`config.mk`:
```
export PLATFORM = ihp-sg13g2
export DESIGN_NAME = keypad_scanner
export DESIGN_NICKNAME = d
export VERILOG_FILES = /design/src/rtl/keypad_scanner.sv
export SDC_FILE = /design/constraint.sdc
export NUM_CORES = 1
export LEC_CHECK = 0
export ABC_AREA = 1
export BUFFER_PORTS_ARGS = -buffer_cell sg13g2_buf_4
export CAP_MARGIN = 20
export CORE_ASPECT_RATIO = 1.2
export CORE_MARGIN = 20
export CORE_UTILIZATION = 50
export DETAILED_ROUTE_END_ITERATION = 16
export PLACE_DENSITY = 0.71
export SYNTH_ARGS = -nofsm -noshare
export SYNTH_HDL_FRONTEND = slang
export SYNTH_SLANG_ARGS = --single-unit
```
`constraint.sdc`:
```
create_clock -name clock -period 1.18 [get_ports clock]
set_input_delay 0.118 -clock clock [delete_from_list [all_inputs] [get_ports clock]]
set_output_delay 0.118 -clock clock [all_outputs]
set_load 0.01 [all_outputs]
```
`src/rtl/keypad_scanner.sv`:
```
// 4x4 keypad scanner: walks an active-low column strobe, debounces row presses and
// releases, and hands out one key code per physical press on a valid/ready handshake.
module keypad_scanner #(
  parameter int unsigned SCAN_DIV       = 1000,
  parameter int unsigned DEBOUNCE_SCANS = 3
) (
  input  logic       clock,
  input  logic       reset,
  input  logic [3:0] row_in,
  output logic [3:0] col_out,
  output logic       key_valid,
  output logic [3:0] key_code,
  input  logic       key_ready,
  output logic       key_held
);

  localparam int unsigned DIV_W = (SCAN_DIV > 1) ? $clog2(SCAN_DIV) : 1;
  localparam int unsigned CNT_W = $clog2(DEBOUNCE_SCANS + 1);
  localparam logic [DIV_W-1:0] DIV_LAST = DIV_W'(SCAN_DIV - 1);
  localparam logic [CNT_W-1:0] CNT_DONE = CNT_W'(DEBOUNCE_SCANS);

  typedef enum logic [1:0] {
    S_SCAN,
    S_DEBOUNCE,
    S_EMIT,
    S_RELEASE
  } state_e;

  state_e           state_q;
  logic [3:0]       rs1_q;
  logic [3:0]       rs_q;
  logic [DIV_W-1:0] div_q;
  logic [1:0]       col_q;
  logic [1:0]       row_q;
  logic [CNT_W-1:0] cnt_q;
  logic [3:0]       col_out_q;
  logic             valid_q;
  logic [3:0]       code_q;
  logic             held_q;

  logic             sample_c;
  logic             single_c;
  logic [1:0]       row_idx_c;
  logic [2:0]       zeros_c;
  logic [1:0]       col_d;
  logic [3:0]       col_out_d;
  logic [CNT_W-1:0] cnt_d;

  // Keymap indexed by [row][col].
  function automatic logic [3:0] keymap(input logic [1:0] row, input logic [1:0] col);
    logic [3:0] code;
    case ({row, col})
      4'h0: code = 4'h1;  4'h1: code = 4'h2;  4'h2: code = 4'h3;  4'h3: code = 4'hA;
      4'h4: code = 4'h4;  4'h5: code = 4'h5;  4'h6: code = 4'h6;  4'h7: code = 4'hB;
      4'h8: code = 4'h7;  4'h9: code = 4'h8;  4'hA: code = 4'h9;  4'hB: code = 4'hC;
      4'hC: code = 4'h0;  4'hD: code = 4'hF;  4'hE: code = 4'hE;  default: code = 4'hD;
    endcase
    return code;
  endfunction

  // A sample counts as a press only when exactly one synchronised row is low.
  always_comb begin
    zeros_c   = '0;
    row_idx_c = '0;
    for (int i = 0; i < 4; i++) begin
      if (!rs_q[i]) begin
        zeros_c   = zeros_c + 3'd1;
        row_idx_c = 2'(i);
      end
    end
    single_c  = (zeros_c == 3'd1);
    sample_c  = (div_q == DIV_LAST);
    col_d     = col_q + 2'd1;
    col_out_d = ~(4'b0001 << col_d);
    cnt_d     = cnt_q + CNT_W'(1);
  end

  always_ff @(posedge clock) begin
    if (reset) begin
      state_q   <= S_SCAN;
      rs1_q     <= 4'b1111;
      rs_q      <= 4'b1111;
      div_q     <= '0;
      col_q     <= '0;
      row_q     <= '0;
      cnt_q     <= '0;
      col_out_q <= 4'b1110;
      valid_q   <= 1'b0;
      code_q    <= '0;
      held_q    <= 1'b0;
    end else begin
      rs1_q <= row_in;
      rs_q  <= rs1_q;
      div_q <= sample_c ? '0 : div_q + DIV_W'(1);
      case (state_q)
        S_SCAN: begin
          if (sample_c) begin
            if (single_c) begin
              row_q   <= row_idx_c;
              cnt_q   <= '0;
              state_q <= S_DEBOUNCE;
            end else begin
              col_q     <= col_d;
              col_out_q <= col_out_d;
            end
          end
        end
        S_DEBOUNCE: begin
          if (sample_c) begin
            if (single_c && (row_idx_c == row_q)) begin
              if (cnt_d == CNT_DONE) begin
                code_q  <= keymap(row_q, col_q);
                valid_q <= 1'b1;
                state_q <= S_EMIT;
              end else begin
                cnt_q <= cnt_d;
              end
            end else begin
              state_q   <= S_SCAN;
              col_q     <= col_d;
              col_out_q <= col_out_d;
            end
          end
        end
        S_EMIT: begin
          if (valid_q && key_ready) begin
            valid_q <= 1'b0;
            held_q  <= 1'b1;
            cnt_q   <= '0;
            state_q <= S_RELEASE;
          end
        end
        default: begin
          // Any row activity restarts the release count.
          if (sample_c) begin
            if (rs_q == 4'b1111) begin
              if (cnt_d == CNT_DONE) begin
                held_q    <= 1'b0;
                state_q   <= S_SCAN;
                col_q     <= col_d;
                col_out_q <= col_out_d;
              end else begin
                cnt_q <= cnt_d;
              end
            end else begin
              cnt_q <= '0;
            end
          end
        end
      endcase
    end
  end

  assign col_out   = col_out_q;
  assign key_valid = valid_q;
  assign key_code  = code_q;
  assign key_held  = held_q;

endmodule

```
**After elaboration in Yosys (flattened, before gate mapping)**

Memories as Yosys holds them, arrays and structs flattened. A register that Yosys moved wholly into a read port is not among the register bits.
Index checks and enable logic that the tools add are counted.

- Shift operators: 1
- Reductions and logical operators: 20
- Bitwise gates (word level): 3
- Add/subtract/negate cells: 6
- Mux-type cells: 52
- Equality and inequality tests: 16

Operators with widths:

| cell | number |
|---|---|
| $mux W2 | 26 |
| $mux W4 | 7 |
| $pmux W2 S3 | 3 |
| $ne A2 B2 Y1 const B | 8 |
| $pmux W4 S3 | 1 |
| $reduce_and A6 Y1 | 2 |
| $add A10 B1 Y10 const B | 1 |
| $eq A10 B10 Y1 const B | 1 |
| $mux W1 | 10 |
| $reduce_and A5 Y1 | 2 |
| $add A3 B1 Y3 const B | 3 |
| $mux W3 | 3 |
| $reduce_and A8 Y1 | 1 |
| $reduce_bool A2 Y1 | 4 |
| $reduce_bool A4 Y1 | 2 |
| $reduce_bool A3 Y1 | 2 |
| $add A2 B1 Y2 const B | 2 |
| $eq A2 B2 Y1 const B | 2 |
| $eq A4 B4 Y1 const B | 1 |
| $not A4 Y4 | 1 |
| $pmux W1 S2 | 2 |
| $reduce_and A4 Y1 | 1 |
| $reduce_or A2 Y1 | 2 |
| $shl A1 B2 Y4 const A | 1 |
| 8 further kinds | 10 |

- Logic and storage cells: 109
- Memory bits (read-only): 64
- Flip-flop bits (word level): 32
- Memories: 1
- Output and inout port bits: 10

Memory list:

| name | words | bits a word | read ports | clocked after memory_dff | write ports | line | text |
|---|---|---|---|---|---|---|---|
| (no name shown) | 16 | 4 | 1 | 1 | 0 | 52 | `case ({row, col})` |

**Longest topological paths before layout**

Gate-level depths: netlist (run 1).

- Word-level depth: 12
- Gate-level depth with buffers: 11
- Mapped depth without buffers: 11

**Worst setup path before layout (run 1)**

No wires, ideal clock.

- Path type: reg-to-reg
- From: register rs_q[3]
- To: register code_q[2], in the netlist key_code[2]
- Slack: 0.125 ns
- Stages on the path, launching flop included: 10
- Setup time: 0.121 ns
- Buffers on the path: 0
- Data arrival time: 0.934 ns
- Cell sequence: dfrbpq_1 -> nand2_2 -> xnor2_1 -> nor2b_2 -> inv_2 -> nor3_2 -> nand2_2 -> nor2_1 -> a21oi_1 -> nor2_1

- Word-level cells in the longest chain between the ends: 4
- Elaborated cells between the ends (all ways): 6

Ends and longest elaborated chain:

| what | line | text |
|---|---|---|
| from (decl) | 31 | `logic [3:0] rs_q;` |
| from (signal assigned) | 93 | `rs_q <= rs1_q;` |
| $mux W3 / $mux W2 (equally long branches) | 66 | `if (!rs_q[i]) begin` |
| $eq A3 B1 Y1 / $eq A2 B2 Y1 (equally long branches) | 71, 110 |  |
| $logic_and A1 B1 Y1 * | 110 | `if (single_c && (row_idx_c == row_q)) begin` |
| $reduce_and A4 Y1 (no line) * | n/a |  |
| to (decl) | 38 | `logic [3:0] code_q;` |

Mark *: on every way between the ends. The rest lies on a longest branch, timed or not.
A chain may end at the register's enable or synchronous reset.

**Worst setup path in the final report (run 1)**

- From: register rs_q[3]
- To: register state_q[0]

- Word-level cells in the longest chain between the ends: 6
- Elaborated cells between the ends (all ways): 13

Ends and longest elaborated chain:

| what | line | text |
|---|---|---|
| $mux W3 / $mux W2 (equally long branches) | 66 |  |
| $eq A3 B1 Y1 / $eq A2 B2 Y1 (equally long branches) | 71, 110 |  |
| $logic_and A1 B1 Y1 | 110 |  |
| $mux W2 | 110 |  |
| $mux W2 | 109 | `if (sample_c) begin` |
| $pmux W2 S3 | 95 | `case (state_q)` |
| to (signal assigned) | 101 | `state_q <= S_DEBOUNCE;` |
| to (signal assigned) | 114 | `state_q <= S_EMIT;` |
| to (signal assigned) | 119 | `state_q <= S_SCAN;` |
| to (decl) | 29 | `state_e state_q;` |

Several ways; a longest one is shown, not always the timed one. The select of a mux whose other input is x is not followed.

==> results.cfg, run 1 <==
[worst_setup_path]
crit_slowest_cell = dfrbpq_2
reg2reg_slack_ns = -0.00009
crit_start = rs_q[3]$_SDFF_PP1_
path_cells = nand2_2, xnor2_1, nor2b_2, inv_2, nor3_2, buf_2, nand2_2, nand2_2, nand2_1, nor2b_1
r2r_start = rs_q[3]$_SDFF_PP1_
cp-start-kind = flip-flop
required_ns = 1.29
crit_type = flip-flop to flip-flop
crit_buf_inv = 2
cp_max_fo = 4
path_delay_family = simple AND/OR/NAND/NOR gates
cp.arrival_ns = 1.29
worst_path_most_repeated_cell = nand2_2
cp_slowest_stage_delay_ns = 0.21
cp-end-kind = flip-flop

[cells_and_area]
fin_util_pct = 66.2
fill_cells = 352
final_layout_size_suffix_gt1_share_pct = 25.7
fin_nets = 316
design_area_mm2 = 0.00428
layout_commonest_cell = tiehi
area_growth_syn_to_layout_pct = 27.7
final_cells = 311
antenna_cells = 0
final_cell_mix = 36 x tiehi, 33 x nand2_1, 29 x dfrbpq_1

[timing]
hold_viol = 0
slew_headroom_pct = 91.6
fin_crit_ns = 1.18
worstMarginPinSlew_ns = 0.211
fin_skew_ns = 0.00423
setup_viol = 2
timing.final.crit_share_pct = 100
rsz0062_at_grt = true
layout_setup_ws_ns = -0.0000947
final_max_slew_viol_count = 0
fmax_mhz = 847
drv_fanout = 0

[clock_tree]
cts_inserted_buffers = 9
cts_buffer_depth = 2
cts.sinks = 36
h-tree-depth = 3
cts_tree = done
clkSlewWorstSetupHoldPaths_ns = 0.04
cts_hold_buf = 0
insertion_delay_ns = 0.22
root_buffer = buf_4

[drt]
vias = 1514
ant_nets = 0
wl_per_cell_um = 16.3
drcViolationCount = 0
drt-initial-drc-count = 53
wl_um = 5080
post_drt_via_cell_ratio = 4.87
first_pass_iters = 4

[placement]
postPlaceCellArea_mm2 = 0.00394
dp_hpwl_um = 3860
numPortBuffers = 16
gp_congestion = 0.483
place_inst = 289

[floorplan]
start_util_pct = 51.8
io_pins = 17
rows = 23
coreArea_mm2 = 0.00647
die-width_um = 115
die_h_um = 130
nWellTaps = 0
die_area_mm2 = 0.0149

[power]
swShare_pct = 15.0
p_comb_share_pct = 4.1
clock_power_share_pct = 24.8
seqPwrFrac_pct = 71.1
power_density_mw_per_mm2 = 539
finalPower_w = 0.00231
p_int_w = 0.00196
switchingPower_w = 0.000345
leakage_nw = 154
max-vdd-ir-drop_v = 0.00595

[grt]
antenna_found_initial = 0
grt_pass1_wl_um = 8220
grt_pass1_vias = 1510
grt_usage_pct = 5.05
grt_max_degree = 9
overflow = 0

[worst_hold_path]
hp-class = primary input to flip-flop
min_from = reset

[yosys]
yosys.area.top_type = dfrbpq_1
synth-seq-cells = 36
syn_inst = 225
synth_seq_area_share_pct = 52.6
avgSynthCellArea_um2 = 14.9
yosys-top-cells-area = dfrbpq_1 53%, nand2_1 10%, nor2_1 6.9%, a21oi_1 4.6%, inv_1 3.2%
yosysWarningCount = 1
syn_area_mm2 = 0.00335
ys_types = 21
synth_top_area_share_pct = 52.6

[run_status]
status = finished, violations left
violations = negative setup slack

[run]
drv_cap = 0
==> cells in the mapped netlist <==
cell type / instances
nand3_1: 10
buf_1: 1
xnor2_1: 4
nor2b_1: 7
tiehi: 1
a21oi_1: 17
inv_2: 1
dfrbpq_1: 36
nor3_1: 8
nand2b_1: 12
and3_1: 1
nor2b_2: 6
buf_4: 1
nor3_2: 1
o21ai_1: 7
nand2_2: 7
nand2_1: 47
inv_1: 20
nand2b_2: 3
nor2_2: 3
nor2_1: 32
==> cells by family (layout without fill, tap and decap cells) <==
group | count (synthesis) | in the layout | synth area share, %
simple gates | 137 | 137 | 34.8
flops | 36 | 36 | 52.6
compound gates | 24 | 24 | 6.50
buf+inv | 23 | 74 | 4.11
xor+xnor | 4 | 4 | 1.73
other cells | 1 | 36 | 0.217
==> through the flow <==
step | hold slack [ns] | TNS (ns) | setup slack, ns
3_5_place_dp | 0.257 | -0.00365 | -0.00332
2_1_floorplan | 0.171 | 0 | 0.125
4_1_cts | 0.0367 | 0 | 0.00762
3_3_place_gp | 0.255 | 0 | 0.00579
5_1_grt | 0.0271 | -0.608 | -0.0670
6_report | 0.0510 | -0.000122 | -0.0000947
==> flip-flops by register name (all words and copies together), names as in the netlist <==
signal / cells
col_q: 2
row_q: 2
key_held: 1
cnt_q: 2
col_out: 4
rs_q: 4
key_code: 4
key_valid: 1
state_q: 2
div_q: 10
rs1_q: 4
==> power groups by stage <==
stage	logic [W]	registers [W]	clock network [W]
CTS	0.0000853	0.00163	0.000600
global route	0.000107	0.00164	0.000644
floorplan	0.0000583	0.00165	0
finish	0.0000940	0.00164	0.000572
detailed placement	0.0000834	0.00165	0
global placement	0.0000823	0.00165	0
==> layer usage <==
metal | routed length (um) | GRT usage, %
Metal2 | 2950 | 12.5
Metal3 | 2050 | 8.08
Metal4 | 79 | 0
Metal5 | 0 | 0
==> worst paths after layout <==
check | endpoint | cells past startpoint
hold reg to reg | rs_q[0]$_SDFF_PP1_ | 1
setup reg to reg | state_q[0]$_SDFFE_PP0P_ | 10
hold / removal | key_held$_SDFFE_PP0P_ | 2
setup / recovery | state_q[0]$_SDFFE_PP0P_ | 10
==> cell type report <==
class,instances,area (um2),area share [%]
Clock buffer,9,131,3.05
Clock inverter,4,21.8,0.509
Inverter,21,116,2.71
Multi-Input combinational cell,165,1530,35.8
Sequential cell,36,1780,41.5
Tie cell,36,261,6.10
Timing Repair Buffer,40,443,10.3
==> what timing repair did <==
item,4_1_cts,5_1_grt
gates resized for setup,2,31
setup endpoints to repair,5,16
pin swaps,3,14
setup buffers,3,6
hold endpoints to repair,0,0
Note: power is estimated with default switching activity, not from simulation.
==> run 2: changes to the inputs <==
--- a/config.mk
+++ b/config.mk
@@ -13,6 +13,8 @@
 export CORE_UTILIZATION = 50
 export DETAILED_ROUTE_END_ITERATION = 16
 export PLACE_DENSITY = 0.71
+export SLEW_MARGIN = 10
 export SYNTH_ARGS = -nofsm -noshare
 export SYNTH_HDL_FRONTEND = slang
 export SYNTH_SLANG_ARGS = --single-unit
+export TNS_END_PERCENT = 10
==> constraint.sdc (replaced) <==
create_clock -name clock -period 1.45 [get_ports clock]
set_input_delay 0.145 -clock clock [delete_from_list [all_inputs] [get_ports clock]]
set_output_delay 0.145 -clock clock [all_outputs]
set_load 0.01 [all_outputs]
==> run 2 against run 1 <==
  * The flow now finishes without violations
  * Register-to-register slack gained 0.18 ns
  * Clock skew is essentially flat
  * Utilization shrank 4.3 points
  * Global-route usage is essentially flat
  * Via count shrank 5.0%
  * Cell area shrank 6.6%
  * Worst setup slack gained 0.18 ns
  * Routed wire length shrank 5.7%
  * Largest cell class unchanged
==> results.cfg, run 2 (synthesis gave the netlist of run 1 again) <==
[run_status]
status = finished, final reports clean

[power]
p_comb_share_pct = 3.5
power_density_mw_per_mm2 = 465
swShare_pct = 14.8
clock_power_share_pct = 25.0
p_int_w = 0.00159
max-vdd-ir-drop_v = 0.00969
leakage_nw = 166
seqPwrFrac_pct = 71.5
switchingPower_w = 0.000275

[cells_and_area]
final_cells = 291
final_cell_mix = 47 x nand2_1, 36 x dfrbpq_1, 36 x tiehi
fin_util_pct = 61.8
top_register = div_q
area_growth_syn_to_layout_pct = 19.3
antenna_cells = 0
fin_nets = 296
design_area_mm2 = 0.00400
largest_register_ffs = 10
layout_commonest_cell = nand2_1
final_layout_size_suffix_gt1_share_pct = 16.2

[grt]
antenna_found_initial = 0
grt_pass1_vias = 1496
grt_pass1_wl_um = 8220
overflow = 0
grt_max_degree = 9
grt_usage_pct = 5.06

[drt]
drcViolationCount = 0
ant_nets = 0
metal4WireLength_um = 95
wl_metal3_um = 1940
drt-metal2-wl_um = 2740
drt-initial-drc-count = 50
wl_per_cell_um = 16.5
first_pass_iters = 4
post_drt_via_cell_ratio = 4.95
vias = 1439
wl_um = 4790

[clock_tree]
h-tree-depth = 3
cts_setup_buffers = 0
cts_inserted_buffers = 9
cts_resized = 0
cts_buffer_depth = 2
cts_tree = done
cts.sinks = 36
clkSlewWorstSetupHoldPaths_ns = 0.04
cts_hold_buf = 0
insertion_delay_ns = 0.22
root_buffer = buf_4

[floorplan]
nWellTaps = 0
start_util_pct = 51.8
rows = 23
io_pins = 17
coreArea_mm2 = 0.00647
die_area_mm2 = 0.0149
die-width_um = 115
die_h_um = 130

[worst_hold_path]
hp-class = primary input to flip-flop
hold_depth = 2
min_from = row_in[1]
min_to = rs1_q[1]$_SDFF_PP1_

[worst_setup_path]
cp-start-kind = flip-flop
rr_worst_depth = 11
r2r_start = rs_q[3]$_SDFF_PP1_
cp.arrival_ns = 1.37
cp_max_fo = 8
required_ns = 1.55
cp-end-kind = flip-flop
crit_type = flip-flop to flip-flop
cp_slowest_stage_delay_ns = 0.24
reg2reg_slack_ns = 0.18
r2r_end = col_q[1]$_SDFFE_PP0P_
path_cells = nand2_2, xnor2_1, nor2b_2, inv_2, nor2b_1, nor2_2, nor2b_2, buf_1, nand2_1, nand2_1, nor2_1
crit_slowest_cell = dfrbpq_1

[timing]
fin_setup_tns_ns = 0
final_max_slew_viol_count = 0
drv_fanout = 0
setup_viol = 0
rsz0062_at_grt = false
fmax_mhz = 786
timing.final.crit_share_pct = 87.7
layout_setup_ws_ns = 0.178
slew_headroom_pct = 93.6
fin_crit_ns = 1.27
fin_skew_ns = 0.00416
worstMarginPinSlew_ns = 0.160
hold_viol = 0

[placement]
dp_slack_ns = 0.191
numPortBuffers = 16
dp_hpwl_um = 3790
postPlaceCellArea_mm2 = 0.00385
gp_congestion = 0.478
place_inst = 278

[run]
drv_cap = 0
## run 2: how the worst max path moves through the flow
stage,endpoint,slack [ns],startpoint
after floorplan,key_code[2]$_SDFFE_PP0P_,0.39,rs_q[3]$_SDFF_PP1_
after global placement,col_q[1]$_SDFFE_PP0P_,0.20,div_q[0]$_SDFF_PP0_
after detailed placement,col_q[1]$_SDFFE_PP0P_,0.19,rs_q[3]$_SDFF_PP1_
after CTS,col_q[1]$_SDFFE_PP0P_,0.18,rs_q[3]$_SDFF_PP1_
after global routing,col_q[1]$_SDFFE_PP0P_,0.05,rs_q[3]$_SDFF_PP1_
final,col_q[1]$_SDFFE_PP0P_,0.18,rs_q[3]$_SDFF_PP1_
## run 2: power groups by stage
stage	clock (W)	sequential [W]	combinational [W]
floorplan	0	0.00134	0.0000475
global placement	0	0.00134	0.0000634
detailed placement	0	0.00134	0.0000650
CTS	0.000482	0.00133	0.0000650
global route	0.000523	0.00133	0.0000759
finish	0.000464	0.00133	0.0000659
## run 2: layout make-up
cell class | count | area (um2)
Inverter | 21 | 116
Fill cell | 374 | 2470
Sequential cell | 36 | 1760
Tie cell | 36 | 261
Timing Repair Buffer | 20 | 263
Clock inverter | 4 | 21.8
Clock buffer | 9 | 131
Multi-Input combinational cell | 165 | 1440
## run 2: routing by layer
metal / global-route usage, % / share of wire, %
Metal3: 7.80 / 41
Metal5: 0 / 0.21
Metal2: 12.8 / 57
Metal4: 0.0924 / 2.0
## run 2: through the flow
stage               power (W)  hold WS, ns
floorplan             0.00139        0.198
global placement      0.00141        0.254
detailed placement    0.00141        0.256
CTS                   0.00188       0.0634
global route          0.00193       0.0542
finish                0.00186       0.0754
## run 2: worst max-delay path, delay by kind of cell, from the launching register on
| family | cells | cell delay [ns] |
|---|---|---|
| XOR/XNOR | 1 | 0.12 |
| buffers and inverters | 2 | 0.18 |
| flip-flops | 1 | 0.24 |
| AND/OR/NAND/NOR | 8 | 0.61 |
==> run 3: changes to the inputs <==
--- a/config.mk
+++ b/config.mk
@@ -5,14 +5,13 @@
 export SDC_FILE = /design/constraint.sdc
 export NUM_CORES = 1
 export LEC_CHECK = 0
-export ABC_AREA = 1
 export BUFFER_PORTS_ARGS = -buffer_cell sg13g2_buf_4
 export CAP_MARGIN = 20
 export CORE_ASPECT_RATIO = 1.2
 export CORE_MARGIN = 20
 export CORE_UTILIZATION = 50
 export DETAILED_ROUTE_END_ITERATION = 16
-export PLACE_DENSITY = 0.71
+export PLACE_DENSITY = 0.7
 export SLEW_MARGIN = 10
 export SYNTH_ARGS = -nofsm -noshare
 export SYNTH_HDL_FRONTEND = slang
==> run 3 against run 2 <==
  * Clock skew up 0.00084 ns
  * Combinational power down 13%
  * Maximum frequency down 4.4%
  * Count of clock-buffer cells in the layout unchanged
  * Routed wire length up 14%
  * Non-clock buffer count up 14
  * Synthesized cell count down 6.7%
==> results.cfg, run 3 <==
[cells_and_area]
largest_register_ffs = 10
final_layout_size_suffix_gt1_share_pct = 13.1
fin_nets = 288
fill_cells = 341
final_cell_mix = 36 x tiehi, 34 x dfrbpq_1, 26 x nor2_1, 26 x buf_4
antenna_cells = 0
design_area_mm2 = 0.00419
top_register = div_q
layout_commonest_cell = tiehi
fin_util_pct = 63.1
multi_input_area_mm2 = 0.00161
seq_area_mm2 = 0.00177
area_growth_syn_to_layout_pct = 19.1

[clock_tree]
cts_buffer_depth = 2
cts_tree = done
root_buffer = buf_4
cts.sinks = 36
cts_inserted_buffers = 9
insertion_delay_ns = 0.23
h-tree-depth = 3
clkSlewWorstSetupHoldPaths_ns = 0.04

[floorplan]
io_pins = 17
nWellTaps = 0
die_h_um = 132
rows = 23
coreArea_mm2 = 0.00664
die-width_um = 117
start_util_pct = 53.0
die_area_mm2 = 0.0154

[yosys]
synth-seq-cells = 36
ys_types = 35
synth.most_common_cell = dfrbpq_1
syn_area_mm2 = 0.00352
avgSynthCellArea_um2 = 16.7
synth_top_area_share_pct = 50.2
syn_inst = 210
yosys-top-cells-area = dfrbpq_1 50%, nor2_1 5.4%, a21oi_1 3.4%, nand2_1 3.3%, mux2_1 3.1%
yosys.area.top_type = dfrbpq_1
ys_top_cells_by_count = 36 x dfrbpq_1, 26 x nor2_1, 16 x nand2_1
synth_seq_area_share_pct = 50.2
synthFlopType = dfrbpq_1
yosysWarningCount = 1

[worst_setup_path]
cp-start-kind = flip-flop
reg2reg_slack_ns = 0.12
r2r_end = row_q[0]$_SDFFE_PP0P_
crit_start = div_q[5]$_SDFF_PP0_
required_ns = 1.57
rr_worst_depth = 8
cp_max_fo = 4
endpoint = row_q[0]$_SDFFE_PP0P_
crit_type = flip-flop to flip-flop
cp-end-kind = flip-flop
r2r_start = div_q[5]$_SDFF_PP0_
cp.arrival_ns = 1.45

[timing]
setup_viol = 0
drv_fanout = 0
timing.final.crit_share_pct = 91.7
fin_skew_ns = 0.00500
worstMarginPinSlew_ns = 0.186
hold_viol = 0
hold_slack_ns = 0.0820
fmax_mhz = 752
slew_headroom_pct = 92.6
fin_crit_ns = 1.33
final_max_slew_viol_count = 0

[grt]
antenna_found_initial = 0
grt_max_degree = 9
overflow = 0
grt_usage_pct = 5.24
grt_pass1_wl_um = 8850
grt_pass1_vias = 1529

[power]
finalPower_w = 0.00186
max-vdd-ir-drop_v = 0.00495
leakage_nw = 170
power_density_mw_per_mm2 = 444

[drt]
wl_um = 5440
wl_per_cell_um = 19.2
vias = 1514
post_drt_via_cell_ratio = 5.35
ant_nets = 0
drt-initial-drc-count = 83
first_pass_iters = 4
drcViolationCount = 0

[run]
drv_cap = 0

[placement]
numPortBuffers = 16
postPlaceCellArea_mm2 = 0.00401
gp_congestion = 0.477
dp_hpwl_um = 4250

[worst_hold_path]
hp-class = primary input to flip-flop

[run_status]
status = finished, final reports clean
-- run 3: changes by cell type in the layout (fill, tap and decap cells not counted), moves of 5 or more --
cell / change
nand2_1: -31
inv_1: -16
buf_1: +13
or2_1: +11
nand2_2: -7
and3_1: +6
mux2_1: +6
nor2_1: -6
nor2b_2: -6
xor2_1: +5
-- run 3: cell families (layout without fill, tap and decap cells) --
logic type / count (synthesis) / in the layout / share of synthesized area [%]
AND/OR/NAND/NOR: 115 / 115 / 30.6
flip-flops: 36 / 36 / 50.2
AO/OA/AOI/OAI: 30 / 30 / 8.46
buffers and inverters: 13 / 51 / 3.77
XOR/XNOR: 9 / 9 / 3.72
multiplexers: 6 / 6 / 3.10
other: 1 / 36 / 0.206
-- run 3: timing repair --
action / CTS / global route
setup buffers: 0 / 2
endpoints found under the setup margin: 0 / 11
resized for setup: 0 / 3
hold buffers: 0 / 0
-- run 3: critical path: stages (launching register included) --
cell and delay (ns):
dfrbpq_1 0.22, nand4_1 0.16, buf_1 0.13, nor4_2 0.16, o21ai_1 0.14, buf_1 0.11
nor3_2 0.12, and3_1 0.16, nor3_1 0.03
-- run 3: worst min path at each step --
stage                             to  slack, ns  cells after the start                start
2_1_floorplan    rs1_q[0]$_SDFF_PP1_       0.25                      1            row_in[0]
3_3_place_gp      rs_q[0]$_SDFF_PP1_       0.27                      1  rs1_q[0]$_SDFF_PP1_
3_5_place_dp      rs_q[3]$_SDFF_PP1_       0.27                      1  rs1_q[3]$_SDFF_PP1_
4_1_cts        row_q[0]$_SDFFE_PP0P_       0.08                      2                reset
5_1_grt        row_q[0]$_SDFFE_PP0P_       0.07                      2                reset
6_report       row_q[0]$_SDFFE_PP0P_       0.08                      2                reset
-- run 3: where the power goes --
group / internal, W / switching [W]
Clock: 0.000235 / 0.000229
Sequential: 0.00133 / 0.00000945
Combinational: 0.0000239 / 0.0000336
Total: 0.00159 / 0.000272
-- run 3: layout make-up --
type,instances,share of cell area (%)
flip-flops and latches,36,42.2
multi-input cells,160,38.5
repair buffers,34,8.88
tie cells,36,6.24
clock buffers,9,3.12
clock inverters,4,0.520
inverters,4,0.520
-- run 3: routing by layer --
| metal | part of all wire [%] | vias up | track usage (%) | routed length, um |
|---|---|---|---|---|
| Metal1 | - | 854 | - | - |
| Metal2 | 60 | 640 | 14.7 | 3250 |
| Metal3 | 38 | 20 | 7.26 | 2090 |
| Metal4 | 1.8 | 0 | 0 | 100 |
| Metal5 | 0 | - | 0 | 0 |
-- run 3: through the flow --
stage | std cells | setup TNS [ns] | worst slack [ns]
after CTS | 281 | 0 | 0.0705
after global routing | 283 | -0.0483 | -0.0213
after detailed placement | 268 | 0 | 0.0902
final | 283 | 0 | 0.120
after floorplan | 245 | 0 | 0.160
after global placement | 268 | 0 | 0.0584
